$ cat src/rtl/reaction_timer_core_if.sv
// Signal bundle between the reaction-timer core and its neighbours:
// the debounced button level in, stimulus/result/status lines out.
interface reaction_timer_core_if;
  logic        debouncedButton;
  logic        stimulusLed;
  logic [13:0] reactionTime;
  logic        resultValid;
  logic        falseStart;
  logic [13:0] bestTime;
  logic        busy;

  // Button/debouncer side: drives the button, observes the results.
  modport master (
    output debouncedButton,
    input  stimulusLed,
    input  reactionTime,
    input  resultValid,
    input  falseStart,
    input  bestTime,
    input  busy
  );

  // Timer core side.
  modport slave (
    input  debouncedButton,
    output stimulusLed,
    output reactionTime,
    output resultValid,
    output falseStart,
    output bestTime,
    output busy
  );
endinterface

$ cat src/rtl/reaction_timer_core.sv
// Reaction-timer control stage. A button press starts a round: after a
// pseudo-random delay the stimulus LED lights, and the time to the next press
// is measured in milliseconds. A press before the LED is a false start.
// The best (smallest) result since reset is tracked.
module reaction_timer_core #(
  parameter int          CLKS_PER_MS  = 100000,
  parameter int          MIN_DELAY_MS = 1000,
  parameter int          RAND_BITS    = 11,
  parameter int          MAX_MS       = 9999,
  parameter logic [15:0] LFSR_SEED    = 16'hACE1
) (
  input logic                  clk,
  input logic                  reset,
  reaction_timer_core_if.slave bus
);

  localparam int PW = (CLKS_PER_MS > 1) ? $clog2(CLKS_PER_MS) : 1;
  localparam logic [PW-1:0] PRESC_LAST = PW'(CLKS_PER_MS - 1);
  localparam logic [13:0]   MIN_DELAY  = 14'(MIN_DELAY_MS);
  localparam logic [13:0]   MAX_TIME   = 14'(MAX_MS);

  // Refuse to elaborate with parameters that do not fit the 14-bit time path.
  if (MIN_DELAY_MS + (1 << RAND_BITS) - 1 > 16383) begin : g_bad_delay
    $error("reaction_timer_core: MIN_DELAY_MS + 2^RAND_BITS - 1 exceeds 16383");
  end
  if (MAX_MS > 16383) begin : g_bad_max
    $error("reaction_timer_core: MAX_MS exceeds 16383");
  end
  if (RAND_BITS < 1 || RAND_BITS > 14) begin : g_bad_rand
    $error("reaction_timer_core: RAND_BITS must be 1..14");
  end
  if (LFSR_SEED == 16'h0000) begin : g_bad_seed
    $error("reaction_timer_core: LFSR_SEED must be non-zero");
  end
  if (CLKS_PER_MS < 1) begin : g_bad_clks
    $error("reaction_timer_core: CLKS_PER_MS must be at least 1");
  end

  typedef enum logic [2:0] {
    ST_IDLE,
    ST_WAIT,
    ST_ARMED,
    ST_DONE,
    ST_FALSE_START
  } state_t;

  state_t         state_reg, state_next;
  logic           prev_button_reg;
  logic [15:0]    lfsr_reg;
  logic [15:0]    lfsr_shift;
  logic           lfsr_fb;
  logic [PW-1:0]  presc_reg;
  logic [13:0]    ms_count_reg, ms_count_next;
  logic [13:0]    delay_target_reg, delay_target_next;
  logic [13:0]    reaction_time_reg, reaction_time_next;
  logic [13:0]    best_time_reg, best_time_next;
  logic           result_valid_reg, result_valid_next;
  logic           clear_counters;
  logic           finish;
  logic [13:0]    finish_time;
  logic           press;
  logic           ms_tick;
  logic [13:0]    new_target;

  // A press is the rising edge of the debounced level; prev starts high so a
  // button held through reset does not count.
  assign press   = bus.debouncedButton & ~prev_button_reg;
  assign ms_tick = (presc_reg == PRESC_LAST);

  // Fibonacci LFSR, taps 16,14,13,11, shifting towards the MSB.
  assign lfsr_fb       = lfsr_reg[15] ^ lfsr_reg[13] ^ lfsr_reg[12] ^ lfsr_reg[10];
  assign lfsr_shift[0] = lfsr_fb;
  for (genvar gi = 1; gi < 16; gi++) begin : g_lfsr_shift
    assign lfsr_shift[gi] = lfsr_reg[gi-1];
  end

  assign new_target = MIN_DELAY + 14'(lfsr_reg[RAND_BITS-1:0]);

  // State register.
  always_ff @(posedge clk) begin
    if (reset) begin
      state_reg <= ST_IDLE;
    end else begin
      state_reg <= state_next;
    end
  end

  // Next-state logic and the values captured on each transition.
  always_comb begin
    state_next         = state_reg;
    ms_count_next      = ms_count_reg;
    delay_target_next  = delay_target_reg;
    reaction_time_next = reaction_time_reg;
    best_time_next     = best_time_reg;
    result_valid_next  = 1'b0;
    clear_counters     = 1'b0;
    finish             = 1'b0;
    finish_time        = '0;

    case (state_reg)
      ST_IDLE, ST_DONE, ST_FALSE_START: begin
        if (press) begin
          state_next        = ST_WAIT;
          delay_target_next = new_target;
          clear_counters    = 1'b1;
        end
      end
      ST_WAIT: begin
        if (press) begin
          state_next = ST_FALSE_START;
        end else if (ms_count_reg == delay_target_reg) begin
          state_next     = ST_ARMED;
          clear_counters = 1'b1;
        end else if (ms_tick) begin
          ms_count_next = ms_count_reg + 14'd1;
        end
      end
      ST_ARMED: begin
        // The press captures the count before any same-cycle tick lands.
        if (press) begin
          finish      = 1'b1;
          finish_time = ms_count_reg;
        end else if (ms_count_reg == MAX_TIME) begin
          finish      = 1'b1;
          finish_time = MAX_TIME;
        end else if (ms_tick) begin
          ms_count_next = ms_count_reg + 14'd1;
        end
      end
      default: begin
        state_next = ST_IDLE;
      end
    endcase

    if (finish) begin
      state_next         = ST_DONE;
      reaction_time_next = finish_time;
      result_valid_next  = 1'b1;
      if (finish_time < best_time_reg) begin
        best_time_next = finish_time;
      end
    end

    if (clear_counters) begin
      ms_count_next = '0;
    end
  end

  // Datapath registers: counters, captured times and the result pulse.
  always_ff @(posedge clk) begin
    if (reset) begin
      presc_reg         <= '0;
      ms_count_reg      <= '0;
      delay_target_reg  <= '0;
      reaction_time_reg <= '0;
      best_time_reg     <= MAX_TIME;
      result_valid_reg  <= 1'b0;
    end else begin
      if (clear_counters || ms_tick) begin
        presc_reg <= '0;
      end else begin
        presc_reg <= presc_reg + PW'(1);
      end
      ms_count_reg      <= ms_count_next;
      delay_target_reg  <= delay_target_next;
      reaction_time_reg <= reaction_time_next;
      best_time_reg     <= best_time_next;
      result_valid_reg  <= result_valid_next;
    end
  end

  // Edge-detect history and the free-running LFSR (reloaded if it ever locks at 0).
  always_ff @(posedge clk) begin
    if (reset) begin
      prev_button_reg <= 1'b1;
      lfsr_reg        <= LFSR_SEED;
    end else begin
      prev_button_reg <= bus.debouncedButton;
      lfsr_reg        <= (lfsr_reg == 16'h0000) ? LFSR_SEED : lfsr_shift;
    end
  end

  assign bus.stimulusLed  = (state_reg == ST_ARMED);
  assign bus.falseStart   = (state_reg == ST_FALSE_START);
  assign bus.busy         = (state_reg == ST_WAIT) || (state_reg == ST_ARMED);
  assign bus.reactionTime = reaction_time_reg;
  assign bus.resultValid  = result_valid_reg;
  assign bus.bestTime     = best_time_reg;

endmodule
$ cat src/flat_wrapper.sv
// flat-port wrapper written by rule: the top's interface ports become plain ports
module reaction_timer_core_flat 
#(
  parameter int          CLKS_PER_MS  = 100000,
  parameter int          MIN_DELAY_MS = 1000,
  parameter int          RAND_BITS    = 11,
  parameter int          MAX_MS       = 9999,
  parameter logic [15:0] LFSR_SEED    = 16'hACE1
)
  (clk, reset, bus_debouncedButton, bus_stimulusLed, bus_reactionTime, bus_resultValid, bus_falseStart, bus_bestTime, bus_busy);
  reaction_timer_core_if bus_i ();
  input logic clk;
  input logic reset;
  input wire logic [$bits(bus_i.debouncedButton)-1:0] bus_debouncedButton;
  output wire logic [$bits(bus_i.stimulusLed)-1:0] bus_stimulusLed;
  output wire logic [$bits(bus_i.reactionTime)-1:0] bus_reactionTime;
  output wire logic [$bits(bus_i.resultValid)-1:0] bus_resultValid;
  output wire logic [$bits(bus_i.falseStart)-1:0] bus_falseStart;
  output wire logic [$bits(bus_i.bestTime)-1:0] bus_bestTime;
  output wire logic [$bits(bus_i.busy)-1:0] bus_busy;
  assign bus_i.debouncedButton = bus_debouncedButton;
  assign bus_stimulusLed = bus_i.stimulusLed;
  assign bus_reactionTime = bus_i.reactionTime;
  assign bus_resultValid = bus_i.resultValid;
  assign bus_falseStart = bus_i.falseStart;
  assign bus_bestTime = bus_i.bestTime;
  assign bus_busy = bus_i.busy;
  reaction_timer_core #(.CLKS_PER_MS(CLKS_PER_MS), .MIN_DELAY_MS(MIN_DELAY_MS), .RAND_BITS(RAND_BITS), .MAX_MS(MAX_MS), .LFSR_SEED(LFSR_SEED)) u_core (.clk(clk), .reset(reset), .bus(bus_i));
endmodule
$ cat config.mk
export PLATFORM = asap7
export DESIGN_NAME = reaction_timer_core_flat
export DESIGN_NICKNAME = d
export VERILOG_FILES = /design/src/rtl/reaction_timer_core_if.sv /design/src/rtl/reaction_timer_core.sv /design/src/flat_wrapper.sv
export SDC_FILE = /design/constraint.sdc
export NUM_CORES = 1
export LEC_CHECK = 0
export BUFFER_PORTS_ARGS = -buffer_cell BUFx3_ASAP7_75t_R
export CORE_MARGIN = 2
export CORE_UTILIZATION = 55
export CORNER = BC
export CTS_CLUSTER_SIZE = 10
export DETAILED_ROUTE_END_ITERATION = 16
export PLACE_DENSITY_LB_ADDON = 0.15
export SLEW_MARGIN = 10
export SYNTH_ARGS = -nofsm -noshare
export SYNTH_HDL_FRONTEND = slang
export SYNTH_SLANG_ARGS = --single-unit
$ cat constraint.sdc
# times in ps, capacitances in fF
create_clock -name clk -period 310 [get_ports clk]
set_input_delay 15.5 -clock clk [delete_from_list [all_inputs] [get_ports clk]]
set_output_delay 15.5 -clock clk [all_outputs]
set_load 5 [all_outputs]
======== Yosys cells after proc, flatten, opt, wreduce, memory -nomap -nowiden ========
Index checks and enable logic that the tools add are counted.
cells by class
  reduce and logical (&&, ||, !) cells .... 15
  multiplexer cells ....................... 22
  $add $sub $neg .......................... 3
  equal/unequal tests ..................... 16
  bitwise operators ....................... 6
  order comparisons ....................... 1
operators by type and width
  operator                                                                 count
  14-bit two-way mux                                                       8
  14-bit case mux with 2 select lines                                      1
  17-bit by 1-bit adder with 17-bit output, second input constant          1
  17-bit == test, second input constant                                    1
  16-bit zero test                                                         1
  14-bit by 1-bit adder with 14-bit output, second input constant          1
  14-bit == test                                                           1
  14-bit == test, second input constant                                    1
  14-bit < comparator                                                      1
  10-bit by 11-bit adder with 12-bit output, first input constant          1
  3-bit two-way mux                                                        3
  3-bit case mux with 3 select lines                                       1
  2-bit inequality test, second input constant                             4
  2-bit OR reduction                                                       4
  1-bit two-way mux                                                        7
  3-bit by 2-bit == test with 1-bit output, second input constant          2
  3-bit by 1-bit inequality test with 1-bit output, second input constant  2
  3-bit AND reduction                                                      2
  5-bit AND reduction                                                      1
  2-bit by 1-bit inequality test with 1-bit output, second input constant  2
  4-bit by 1-bit inequality test with 1-bit output, second input constant  1
  2-bit AND reduction                                                      2
  3-bit by 1-bit == test with 1-bit output, second input constant          1
  3-bit == test, second input constant                                     1
  9 further kinds                                                          13
word-level totals
  output and inout bits ................... 32
  flip-flop bits (word level) ............. 94
  input bits .............................. 3
  word-level logic and storage cells ...... 73

======== Longest topological paths before layout ========
Gate-level depths: netlist of the first run.
  depth after elaboration ................. 6
  mapped depth ............................ 12
  depth with buffers taken out ............ 9

======== Least setup slack after synthesis of the first run ========
Ideal clock, no wire load.
  kind .................................... flip-flop to flip-flop
  start point ............................. reg u_core.ms_count_reg[1]
  end point ............................... reg u_core.best_time_reg[12], in the netlist u_core.bus.bestTime[12]
  period minus slack after synthesis ...... 291.3 ps
  arrival ................................. 276.3 ps
  path buffers ............................ 3
  library setup time ...................... 15.0 ps
  cell stages (with the launch flop) ...... 12
  required time ........................... 295.0 ps
  path slack .............................. 18.7 ps
  cell sequence ........................... DFFHQNx1 > BUFx6f > OR4x1 > OR4x2 > OAI21x1 > BUFx6f > AND4x1 > OA22x2 > AO211x2 > BUFx6f > OA211x2 > AO21x2
between the ends
  cells in the longest elaborated chain, start to end .. 6
  elaborated cells between the ends (all ways) .. 9
  those cells by class .................... order compare (1); eq/ne (1); mux (6); reduce/logical (1)
RTL lines
  what                                      line                        RTL
  start: declaration                        reaction_timer_core.sv:53   logic [13:0] ms_count_reg, ms_count_next;
  start signal: assignment                  reaction_timer_core.sv:164  ms_count_reg <= ms_count_next;
  14-bit == test                            reaction_timer_core.sv:123  end else if (ms_count_reg == MAX_TIME) begin
  14-bit two-way mux                        reaction_timer_core.sv:123
  14-bit two-way mux                        reaction_timer_core.sv:120  if (press) begin
  14-bit two-way mux                        reaction_timer_core.sv:100  case (state_reg)
  14-bit < comparator                       reaction_timer_core.sv:139  if (finish_time < best_time_reg) begin
  2-bit AND reduction (no source line) (*)  -
  end signal: assignment                    reaction_timer_core.sv:167  best_time_reg <= best_time_next;
  end: declaration                          reaction_timer_core.sv:56   logic [13:0] best_time_reg, best_time_next;
Every way passes the cells marked *; elsewhere a longest branch is shown, timed or not.
A chain may end at the register's enable or synchronous reset.

======== Worst setup path after layout of the first run ========
  start point ............................. reg u_core.state_reg[2]
  end point ............................... reg u_core.best_time_reg[10], in the netlist u_core.bus.bestTime[10]
between the ends
  cells in the longest elaborated chain, start to end .. 4
  elaborated cells between the ends (all ways) .. 5
  those cells by class .................... order compare (1); eq/ne (1); mux (2); reduce/logical (1)
RTL lines
  what                                          line                        RTL
  start: declaration                            reaction_timer_core.sv:47   state_t state_reg, state_next;
  start signal: assignment                      reaction_timer_core.sv:84   state_reg <= state_next;
  3-bit by 2-bit == test with 1-bit output (*)  reaction_timer_core.sv:100
  14-bit two-way mux                            reaction_timer_core.sv:100
  14-bit < comparator                           reaction_timer_core.sv:139
  2-bit AND reduction (no source line)          -
Marked as above.

==> metrics.md, run 1 <==
| Metric | Value |
|---|---|
| CTS tree | `built` |
| RSZ-0062 raised after global routing | `no` |
| Period utilisation layout | `a little over nine tenths` |
| Largest family of logic cells by synthesized area | `simple AND/OR/NAND/NOR gates` |
| Clock Sinks | `92` |
| Root buffer cell | `BUFx4` |
| Synth warn | `1` |
| Pwr/cell area | `11,100 nW/µm²` |
| Worst reg2reg path depth | `10` |
| Die Ht | `roughly 15 µm` |
| Least-Margin Pin Slew | `126 ps` |
| CP startpoint kind | `register` |
| Worst vdd ir | `7750 µV` |
| Fraction of registers with async set/reset | `0%` |
| Port Buffers | `34` |
| Share of layout cells above drive strength 1 | `37.6%` |
| Max-cap viol count | `0` |
| Top post-synthesis cells by area | `DFFHQNx1 (38%), OA211x2 (5.8%), NAND2x1 (5.6%)` |
| Beginning of the worst hold path | `bus_debouncedButton` |
| Yosys reg bits | `92` |
| Growth of design area from synthesis to finish | `11.1%` |
| Post-DRT Antenna Nets | `0` |
| DRC | `0` |
| Core ar. | `124 µm²` |
| Leakage | `between 50 and 60 nW` |
| Initial core utilization | `a little under three fifths` |
| Slew HR | `60.6%` |
| Most common cell on crit path | `OA21x2` |
| CP max stage cell | `DFFHQNx1` |
| Drt initial violations | `122` |
| Bufs on Longest Clock Path | `2` |
| First-pass GRT wire length | `around 2100 µm` |
| CTS resizes | `0` |
| Vias in the first global route | `4,457` |
| Top-count cell post-synth | `DFFHQNx1` |
| Post-DP HPWL | `997 µm` |
| Final Core Density | `62.8%` |
| Fillers | `675` |
| Dominant synthesized flop cell | `DFFHQNx1` |
| Hold EP | `u_core.prev_button_reg` |
| Syn_area_per_cell | `about 0.13 µm²` |
| Clock-pin slew on the worst setup and hold paths | `about 22 ps` |
| Fmax | `between 3 and 4 GHz` |
| Fin. Hold Viols | `0` |
| Post-synthesis xor/xnor area fraction | `~7.3%` |
| Req. time, crit path | `352 ps` |
| Synth area leader | `DFFHQNx1` |
| # setup viols final | `0` |
| # rows | `41` |
| Cell Area, Synth | `70.0 µm²` |
| Slew Limit Fails | `0` |
| Mapped Cells | `535` |
| Crit-path max FO | `18` |
| Initial DRT Pass Iterations | `4` |
| Via density | `7.27` |
| Htree depth | `3` |
| CTS Buf Count | `9` |
| R2R setup slack | `9 ps` |
| WL final | `1330 µm` |
| Status | `finished, final reports clean` |
| Largest register FFs | `17` |
| Largest net degree at the start of global routing | `29` |
| Hold Crit Depth | `4` |
| Clock Latency Late Sink | `50 ps` |
| Total grt overflow | `0` |
| Seq/Total Area, Yosys | `38.3%` |
| Adder-Cell Fraction of Synth Area | `less than 1%` |
| Die width | `15.3 µm` |
| Via Count | `4,871` |
| Largest delay share family, worst path | `compound AO/OA/AOI/OAI gates` |
| Crit Path Class | `register to register` |
| Die area | `around 230 µm²` |
| Yosys cell types | `40` |
| Final TNS setup | `0 ps` |
| Commonest cells in the netlist | `DFFHQNx1 (92), INVx1 (51), NAND2x1 (45), OA211x2 (35), OR3x1 (33)` |
| Nets | `586` |
| Critical path buffers and inverters | `3` |
| Reg2Reg Capture Point | `u_core.bus.bestTime[10]` |
| Skew final | `4.08 ps` |
| Antenna Diode Count | `0` |
| WP data arrival | `343 ps` |
| Worst path cell trace | `INVx1 > OR3x2 > INVx2 > OA21x2 > AO21x1 > AOI221x1 > OA211x2 > NOR2x2 > BUFx6f > OA21x2` |
| Total GRT Usage | `6.99%` |
| DR WL/cell | `~2 µm` |
| Slowest stage delay, CP | `57 ps` |
| Worst hold-check path type | `primary input to register` |
| RD Place Congestion | `0.614` |
| Simple-gate portion of the synthesized area | `around a quarter` |
| Top cell type's share of synthesized area | `38.3%` |
| Critical R2R Launch | `u_core.state_reg[2]` |
| Ports | `35` |
| Compound-gate portion of the synthesized area | `20.3%` |
| Syn Nets | `about 540` |
| CP endpoint kind | `register` |
| Final min period | `301 ps` |
[repair_timing]
| item | in CTS | in global routing |
|---|---|---|
| hold endpoints to repair | 1 | 0 |
| hold buffers | 2 | 0 |
| setup buffers | 2 | 2 |
| pin swaps | 2 | 2 |
| gates cloned | 0 | 0 |
| endpoints found under the setup margin | 11 | 11 |
[worst max path at each step]
stage | end | slack, ps | depth (start not counted) | start
2_1_floorplan | u_core.bus.bestTime[12] | 19 | 11 | u_core.ms_count_reg[1]
3_3_place_gp | u_core.bus.bestTime[12] | -6 | 9 | u_core.ms_count_reg[3]
3_5_place_dp | u_core.bus.bestTime[12] | -9 | 9 | u_core.ms_count_reg[2]
4_1_cts | u_core.bus.bestTime[12] | 4 | 10 | u_core.ms_count_reg[3]
5_1_grt | u_core.bus.bestTime[10] | 0.7 | 10 | u_core.state_reg[2]
6_report | u_core.bus.bestTime[10] | 9 | 10 | u_core.state_reg[2]
[stage by stage]
stage / setup slack [ps] / area, µm² / cells / total power, mW / hold slack (ps)
after floorplan: 18.7 / 70.0 / 535 / 0.550 / 20.7
after global placement: -6.14 / 74.9 / 648 / 0.558 / 33.1
after detailed placement: -9.04 / 74.9 / 648 / 0.559 / 33.2
after CTS: 4.23 / 77.6 / 668 / 0.862 / 0.886
after global routing: 0.699 / 77.8 / 670 / 0.881 / 1.63
final: 8.65 / 77.8 / 670 / 0.862 / 2.97
[placed cells by master, fill, tap and decap left out, types with 3 or more instances in the layout]
cell and n:
DFFHQNx1 92, BUFx3 63, INVx1 51, NAND2x1 45, OA211x2 35, OR3x1 33
AND3x1 32, AND2x2 25, XNOR2x2 23, AO21x1 23, OA21x2 23, NOR2x1 19
OAI21x1 17, AOI21x1 13, OR2x2 12, OR4x1 12, XOR2x2 9, BUFx4 9
AND4x1 8, AND5x1 6, AO32x1 3, BUFx12 3
[worst register-to-register path: cells and delay by family (launching register included)]
family	cells	stage delay (ps)
and+or+nand+nor	2	47
buffers and inverters	3	57
AOI/OAI and AO/OA	5	133
DFF	1	57
[power by group]
part | total (mW) | switching, mW | internal [mW]
logic | 0.0732 | 0.0358 | 0.0373
registers | 0.468 | 0.0117 | 0.457
clock network | 0.320 | 0.173 | 0.147
[layout make-up]
type                       count  area (µm²)  area share, %
clock inverter                 4       0.656          0.844
tap                           82        2.39           3.07
multi-input combinational    361        38.0           48.9
clock buffer                  12        1.62           2.08
timing repair buffer          67        5.95           7.65
sequential                    92        26.8           34.5
inverter                      52        2.29           2.94
[per-layer routing]
metal,wire (µm),vias up,track usage [%]
M1,-,1939,-
M6,0,0,0
M3,619,241,13.2
M7,0,-,0
M2,572,2655,17.0
M4,107,36,1.66
M5,34,0,2.28
[cell families (layout without fill, tap and decap cells)]
logic type                 count (synthesis)  after routing
adders and majority gates                  1              1
and+or+nand+nor                          202            202
buffers and inverters                     82            135
AOI/OAI and AO/OA                        126            126
DFF                                       92             92
xor gates and xnor gates                  32             32
(Power assumes the default switching activity.)
==> run 2: changes to the inputs <==
Settings changed: BUFFER_PORTS_ARGS -buffer_cell BUFx3_ASAP7_75t_R to default, CORE_ASPECT_RATIO from default to 1.25, CTS_CLUSTER_SIZE 10 to default, DONT_BUFFER_PORTS from default to 1.
==> run 2 against run 1 <==
  * Clock power up 4%
  * Cell count down 3.1%
  * Utilization is 2.1 points lower
  * Cell area shrank 3.0%
  * Count of clock-buffer cells in the layout rose by 1
  * Flip-flop and latch count unchanged
  * Worst hold slack lost 0.86 ps
  * Setup slack better by 0.62 ps
  * Combinational power down 3%
  * Fmax rose by 0.21%
==> metrics.md, run 2 (synthesis gave the netlist of run 1 again) <==
| Metric | Value |
|---|---|
| Status | `finished, final reports clean` |
| Via Count | `4,659 (-4.4%)` |
| CTS Buf Count | `9 (unchanged)` |
| Port Buffers | `0 (-100%)` |
| RD Place Congestion | `0.582 (-5.2%)` |
| # rows | `46 (+12%)` |
| Fmax | `3.33 GHz (+0.21%)` |
| CP startpoint kind | `register` |
| Worst hold-check path type | `primary input to register` |
| Reg2Reg Capture Point | `u_core.bus.bestTime[7]` |
| Die Ht | `16.6 µm (+8.7%)` |
| Post-DP HPWL | `1030 µm (+2.8%)` |
| WP data arrival | `342 ps (about the same)` |
| Max-cap viol count | `0 (unchanged)` |
| Fillers | `679 (+0.59%)` |
| Crit-path max FO | `11 (-7)` |
| Core ar. | `124 µm² (+0.27%)` |
| Clock-pin slew on the worst setup and hold paths | `20 ps (-2 ps)` |
| Largest net degree at the start of global routing | `36 (+24%)` |
| Clock Sinks | `92 (unchanged)` |
| Hold Crit Depth | `2 (-2)` |
| Tightest hold margin | `2.12 ps (-0.856 ps)` |
| Worst vdd ir | `6160 µV (-20%)` |
| Worst reg2reg path depth | `11 (+1)` |
| Pwr/cell area | `11,600 nW/µm² (+4.6%)` |
| Drt initial violations | `87 (-29%)` |
| Most frequent cells in the layout | `DFFHQNx1 (92), INVx1 (51), NAND2x1 (45), OA211x2 (35), OR3x1 (33)` |
| R2R setup slack | `9 ps (about the same)` |
| Bufs on Longest Clock Path | `2 (unchanged)` |
| Skew final | `3.39 ps (-0.691 ps)` |
| Beginning of the worst hold path | `reset` |
| Root buffer cell | `BUFx4` |
| Clock Latency Late Sink | `49 ps (about the same)` |
| Via density | `7.18 (-1.3%)` |
| CP max stage cell | `DFFHQNx1` |
| Ports | `35 (unchanged)` |
| RSZ-0062 raised after global routing | `no` |
| Hold EP | `u_core.lfsr_reg[14]` |
| Req. time, crit path | `352 ps (about the same)` |
| Vias in the first global route | `4,318 (-3.1%)` |
| WL final | `1330 µm (-0.38%)` |
| Antenna Diode Count | `0 (unchanged)` |
| Nets | `555 (-5.3%)` |
| Worst path cell trace | `INVx1 > OR3x2 > INVx2 > BUFx3 > NAND2x1 > OR3x1 > AOI221x1 > OA211x2 > BUFx6f > OA211x2 > AO21x1` |
| CTS tree | `built` |
| Cells after DPL | `622 (-4.0%)` |
| Non-Filler Instances | `649 (-3.1%)` |
| Slowest stage delay, CP | `56 ps (about the same)` |
| Fin. Hold Viols | `0 (unchanged)` |
| Total GRT Usage | `6.91% (-0.082 points)` |
| Most common cell on crit path | `OA211x2` |
| Leakage | `51.6 nW (-5.8%)` |
| Growth of design area from synthesis to finish | `7.79%` |
| # setup viols final | `0 (unchanged)` |
| Slew HR | `52.2% (-8.4 points)` |
| Share of layout cells above drive strength 1 | `34.1% (-3.5 points)` |
| Htree depth | `3 (unchanged)` |
| Total grt overflow | `0 (unchanged)` |
| Die area | `234 µm² (+0.24%)` |
| Largest register FFs | `17 (unchanged)` |
| Critical R2R Launch | `u_core.state_reg[2]` |
| CP endpoint kind | `register` |
| Least-Margin Pin Slew | `153 ps (+26.8 ps)` |
| Slew Limit Fails | `0 (unchanged)` |
| First-pass GRT wire length | `2110 µm (-1.3%)` |
| Crit Path Class | `register to register` |
| Initial DRT Pass Iterations | `3 (-1)` |
| Post-DRT Antenna Nets | `0 (unchanged)` |
| DR WL/cell | `2.04 µm (+2.8%)` |
| Initial core utilization | `56.4% (-0.15 points)` |
| Commonest non-fill, non-tap cell in the layout | `DFFHQNx1` |
| Die width | `14.1 µm (-7.8%)` |
| Period utilisation layout | `97.0% (-0.20 points)` |
| DRC | `0 (unchanged)` |
| Final min period | `301 ps (-0.618 ps)` |
-- run 2: changes by cell type in the layout (fill, tap and decap cells not counted), sizes merged --
| cell | delta |
|---|---|
| NOR2 | +1 |
| BUF | -31 |
| CKINVDC | -1 |
-- run 2: how the worst max path moves through the flow --
stage                            from                      end  slack [ps]  cells after the start
2_1_floorplan  u_core.ms_count_reg[1]  u_core.bus.bestTime[12]          19                     11
3_3_place_gp      u_core.state_reg[2]  u_core.bus.bestTime[12]           2                     10
3_5_place_dp      u_core.state_reg[2]  u_core.bus.bestTime[12]          -5                     10
4_1_cts           u_core.state_reg[2]  u_core.bus.bestTime[10]         0.3                     10
5_1_grt           u_core.state_reg[2]   u_core.bus.bestTime[7]           2                     11
6_report          u_core.state_reg[2]   u_core.bus.bestTime[7]           9                     11
-- run 2: layout make-up --
type	instances	area, µm²	area share (%)
multi-input combinational	362	38.2	50.6
tap	92	2.68	3.56
timing repair buffer	35	3.16	4.19
clock inverter	3	0.248	0.329
clock buffer	13	2.03	2.69
inverter	52	2.29	3.03
sequential	92	26.8	35.6
-- run 2: metrics by stage --
| step | setup TNS (ps) | power (mW) | util (%) | cell area [µm²] | worst slack (ps) |
|---|---|---|---|---|---|
| 2_1_floorplan | 0 | 0.550 | - | 70.0 | 18.7 |
| 3_3_place_gp | 0 | 0.553 | 58.0 | 72.0 | 2.47 |
| 3_5_place_dp | -15.6 | 0.554 | 58.0 | 72.0 | -4.84 |
| 4_1_cts | 0 | 0.880 | 60.2 | 74.7 | 0.268 |
| 5_1_grt | 0 | 0.897 | 60.8 | 75.4 | 1.88 |
| 6_report | 0 | 0.874 | 60.8 | 75.4 | 9.26 |
-- run 2: critical path, delay by kind of cell, from the launching register on --
kind | cells | cell delay, ps
AO/OA/AOI/OAI | 4 | 81
AND/OR/NAND/NOR | 3 | 72
flip-flops | 1 | 56
buffers and inverters | 4 | 77
-- run 2: routing by layer --
| metal | part of all wire, % | GRT usage, % | routed length (µm) | vias to the layer above |
|---|---|---|---|---|
| M1 | - | - | - | 1878 |
| M5 | 2.6 | 2.26 | 35 | 0 |
| M6 | 0 | 0 | 0 | 0 |
| M7 | 0 | 0 | 0 | - |
| M4 | 6.9 | 1.60 | 92 | 35 |
| M2 | 38 | 14.6 | 499 | 2550 |
| M3 | 53 | 14.8 | 700 | 196 |
-- run 2: what timing repair did --
item                                    CTS  global route
setup buffers                             0             5
hold buffers                              5             0
pin swaps                                 2             3
cloned                                    0             1
gates resized for setup                   0             1
hold endpoints to repair                 35             0
endpoints found under the setup margin    3            11
-- run 2: report_power, final --
| part | internal [mW] | switching, mW |
|---|---|---|
| registers | 0.457 | 0.0117 |
| logic | 0.0358 | 0.0355 |
| clock network | 0.176 | 0.158 |
| total | 0.669 | 0.205 |
==> run 3: changes to the inputs <==
Settings changed: ABC_AREA from default to 1, CTS_CLUSTER_SIZE from default to 25.
==> run 3 against run 2 <==
  * Critical endpoint is now u_core.bus.bestTime[10]
  * Global-route usage is 0.083 points higher
  * Critical path type unchanged
  * First-iteration DRC count is 10% higher
  * Critical path depth is 1 higher
  * Synthesized cell count is 17% higher
  * Cell area is 13% higher
  * Largest power group unchanged
  * Worst hold slack better by 1.9 ps
  * Utilization is 0.72 points lower
  * Sequential power is 4% higher
  * Highest routed layer unchanged
  * Power is 5.2% higher
  * Combinational power is 140% higher
  * Via count is 5.9% higher
  * Clock power is 23% lower
==> metrics.md, run 3 <==
| Metric | Value |
|---|---|
| Register area | `26.8 µm² (about the same)` |
| Max-cap viol count | `0 (unchanged)` |
| Post-DRT Antenna Nets | `0 (unchanged)` |
| Worst hold-check path type | `primary input to register` |
| Vias in the first global route | `4,886 (+13%)` |
| DRC | `0 (unchanged)` |
| Tightest hold margin | `4.02 ps (+1.90 ps)` |
| Hold Crit Depth | `4 (+2)` |
| Critical R2R Launch | `u_core.state_reg[2]` |
| Period utilisation layout | `96.2% (-0.85 points)` |
| Fmax | `3.35 GHz (+0.88%)` |
| CP max stage cell | `DFFHQNx1` |
| Reg2Reg Capture Point | `u_core.bus.bestTime[10]` |
| Slowest stage delay, CP | `57 ps (about the same)` |
| Req. time, crit path | `348 ps (-3 ps)` |
| Slew HR | `49.8% (-2.4 points)` |
| Fin. Hold Viols | `0 (unchanged)` |
| Total GRT Usage | `6.99% (+0.083 points)` |
| Worst vdd ir | `4500 µV (-27%)` |
| Mapped Cells | `627 (+17%)` |
| Slew Limit Fails | `0 (unchanged)` |
| R2R setup slack | `12 ps (+3 ps)` |
| WP data arrival | `337 ps (-6 ps)` |
| Nets | `650 (+17%)` |
| CTS Buf Count | `9 (unchanged)` |
| Root buffer cell | `BUFx4` |
| Clock-pin slew on the worst setup and hold paths | `23 ps (+3 ps)` |
| Largest net degree at the start of global routing | `26 (-28%)` |
| Top-count cell post-synth | `INVx1` |
| Initial DRT Pass Iterations | `3 (unchanged)` |
| # rows | `49 (+6.5%)` |
| Core ar. | `141 µm² (+14%)` |
| Post-DP HPWL | `1140 µm (+12%)` |
| Drt initial violations | `96 (+10%)` |
| Total grt overflow | `0 (unchanged)` |
| Seq/Total Area, Yosys | `33.5% (-4.8 points)` |
| First-pass GRT wire length | `2340 µm (+11%)` |
| Clock Latency Late Sink | `50 ps (about the same)` |
| M2 WL | `494 µm (-1.0%)` |
| Pwr/cell area | `10,800 nW/µm² (-6.6%)` |
| RSZ-0062 raised after global routing | `no` |
| Dominant synthesized flop cell | `DFFHQNx1` |
| Synth area leader | `DFFHQNx1` |
| Leakage | `54.0 nW (+4.7%)` |
| M3 wire length | `805 µm (+15%)` |
| Fraction of registers with async set/reset | `0% (unchanged)` |
| Fillers | `779 (+15%)` |
| Syn Nets | `630 (+17%)` |
| Worst reg2reg path depth | `12 (+1)` |
| Most frequent cells in the layout | `INVx1 (93), DFFHQNx1 (91), NAND2x1 (79), NOR2x1 (61), OAI21x1 (43)` |
| Yosys cell types | `40 (unchanged)` |
| M4 WL post-DR | `66 µm (-28%)` |
| Beginning of the worst hold path | `bus_debouncedButton` |
| Cell Area, Synth | `80.0 µm² (+14%)` |
| Least-Margin Pin Slew | `161 ps (+7.80 ps)` |
| Final min period | `298 ps (-2.63 ps)` |
| Skew final | `4.62 ps (+1.22 ps)` |
| Commonest cells in the netlist | `INVx1 (93), DFFHQNx1 (92), NAND2x1 (79), NOR2x1 (61), OAI21x1 (43)` |
| Antenna Diode Count | `0 (unchanged)` |
| Port Buffers | `0 (unchanged)` |
| Post-CTS setup buffer count | `0 (unchanged)` |
| Yosys reg bits | `92 (unchanged)` |
| Htree depth | `3 (unchanged)` |
| Commonest non-fill, non-tap cell in the layout | `INVx1` |
| Crit Path Class | `register to register` |
| Multi-input gate area | `46.0 µm² (+21%)` |
| CTS tree | `built` |
| CP startpoint kind | `register` |
| Hold EP | `u_core.prev_button_reg` |
| # setup viols final | `0 (unchanged)` |
| Die Ht | `17.5 µm (+5.2%)` |
| Growth of design area from synthesis to finish | `6.25%` |
| Via density | `6.58 (-8.3%)` |
| CP endpoint kind | `register` |
| Ports | `35 (unchanged)` |
| Initial core utilization | `56.5% (+0.14 points)` |
| Status | `finished, final reports clean` |
| Syn_area_per_cell | `0.128 µm² (-2.5%)` |
| Top post-synthesis cells by area | `DFFHQNx1 (34%), NAND2x1 (8.6%), NAND3x1 (6.8%)` |
| Share of layout cells above drive strength 1 | `18.6% (-16 points)` |
| Final TNS setup | `0 ps (unchanged)` |
| Most common cell on crit path | `NAND2x1` |
| Top cell type's share of synthesized area | `33.5% (-4.8 points)` |
| RD Place Congestion | `0.557 (-4.3%)` |
| Worst path cell trace | `NAND3x1 > NOR3x1 > AOI21x1 > BUFx6f > OAI21x1 > NAND2x1 > NAND2x1 > NOR2x1 > NAND2x1 > NOR2x2 > OAI21x1 > NAND3x1` |
| Clock Sinks | `92 (unchanged)` |
| Die area | `258 µm² (+10%)` |
| WL final | `1420 µm (+6.9%)` |
| Bufs on Longest Clock Path | `2 (unchanged)` |
| Via Count | `4,932 (+5.9%)` |
| Synth warn | `1 (unchanged)` |
| Largest register FFs | `17 (unchanged)` |
| Crit-path max FO | `14 (+3)` |
| Die width | `14.8 µm (+4.9%)` |
| DR WL/cell | `1.89 µm (-7.3%)` |
[run 3: cell count changes in the layout (fill, tap and decap cells not counted), moves of 25 or more]
cell	previous run	this run
OAI21x1	17	43
NAND3x1	1	34
OR3x1	33	0
NOR2x1	19	61
AOI21x1	13	38
OA211x2	35	0
INVx1	51	93
NAND2x1	45	79
[run 3: where the power goes]
part / switching (mW) / leakage [nW] / internal [mW] / total, mW
combinational: 0.108 / 38.2 / 0.0660 / 0.174
clock: 0.171 / 1.15 / 0.0854 / 0.256
sequential: 0.0191 / 14.6 / 0.470 / 0.489
total: 0.298 / 54.0 / 0.622 / 0.920
[run 3: metal layers]
layer | share of wire, % | GRT usage [%] | vias to the layer above
M1 | - | - | 2068
M2 | 35 | 13.2 | 2684
M3 | 57 | 16.2 | 138
M4 | 4.7 | 1.53 | 42
M5 | 3.7 | 2.48 | 0
M6 | 0 | 0 | 0
M7 | 0 | 0 | -
[run 3: what timing repair did]
| action | in CTS | in global routing |
|---|---|---|
| setup endpoints to repair | 0 | 12 |
| hold endpoints to repair | 30 | 0 |
| gates resized for setup | 0 | 1 |
| hold buffers | 6 | 0 |
[run 3: kinds of logic (layout without fill, tap and decap cells)]
| group | count (synthesis) | in the layout | share of synthesized area [%] |
|---|---|---|---|
| compound gates | 127 | 127 | 18.3 |
| buf+inv | 123 | 147 | 8.88 |
| xor+xnor | 34 | 34 | 6.82 |
| simple gates | 251 | 251 | 32.5 |
| flops | 92 | 92 | 33.5 |
[run 3: worst max path at each step]
stage                                         end  slack, ps  cells past startpoint           startpoint
after floorplan           u_core.bus.bestTime[13]         14                     14  u_core.state_reg[1]
after global placement    u_core.bus.bestTime[10]         17                     14  u_core.state_reg[1]
after detailed placement   u_core.bus.bestTime[6]         15                     14  u_core.state_reg[1]
after CTS                 u_core.bus.bestTime[13]          9                     12  u_core.state_reg[2]
after global routing      u_core.bus.bestTime[13]          1                     12  u_core.state_reg[2]
final                     u_core.bus.bestTime[10]         12                     12  u_core.state_reg[2]
[run 3: layout make-up]
| cell class | count | share of cell area (%) |
|---|---|---|
| clock inverter | 6 | 0.944 |
| tap | 98 | 3.36 |
| multi-input combinational | 412 | 54.2 |
| clock buffer | 9 | 1.08 |
| timing repair buffer | 34 | 3.60 |
| inverter | 98 | 5.23 |
| sequential | 92 | 31.6 |
[run 3: critical path, delay by kind of cell (launching register included)]
kind / cells / cell delay [ps]
buffers and inverters: 1 / 25
AND/OR/NAND/NOR: 8 / 146
AO/OA/AOI/OAI: 3 / 51
flip-flops: 1 / 57
[run 3: metrics by stage]
stage	worst slack, ps	cell area, µm²	utilization (%)	instances	power [mW]
after global routing	0.975	85.0	60.1	749	0.945
after global placement	16.9	82.8	58.5	728	0.677
after floorplan	14.0	80.0	-	627	0.663
final	11.9	85.0	60.1	749	0.920
after CTS	9.49	85.0	60.1	749	0.923
after detailed placement	14.7	82.8	58.5	728	0.678
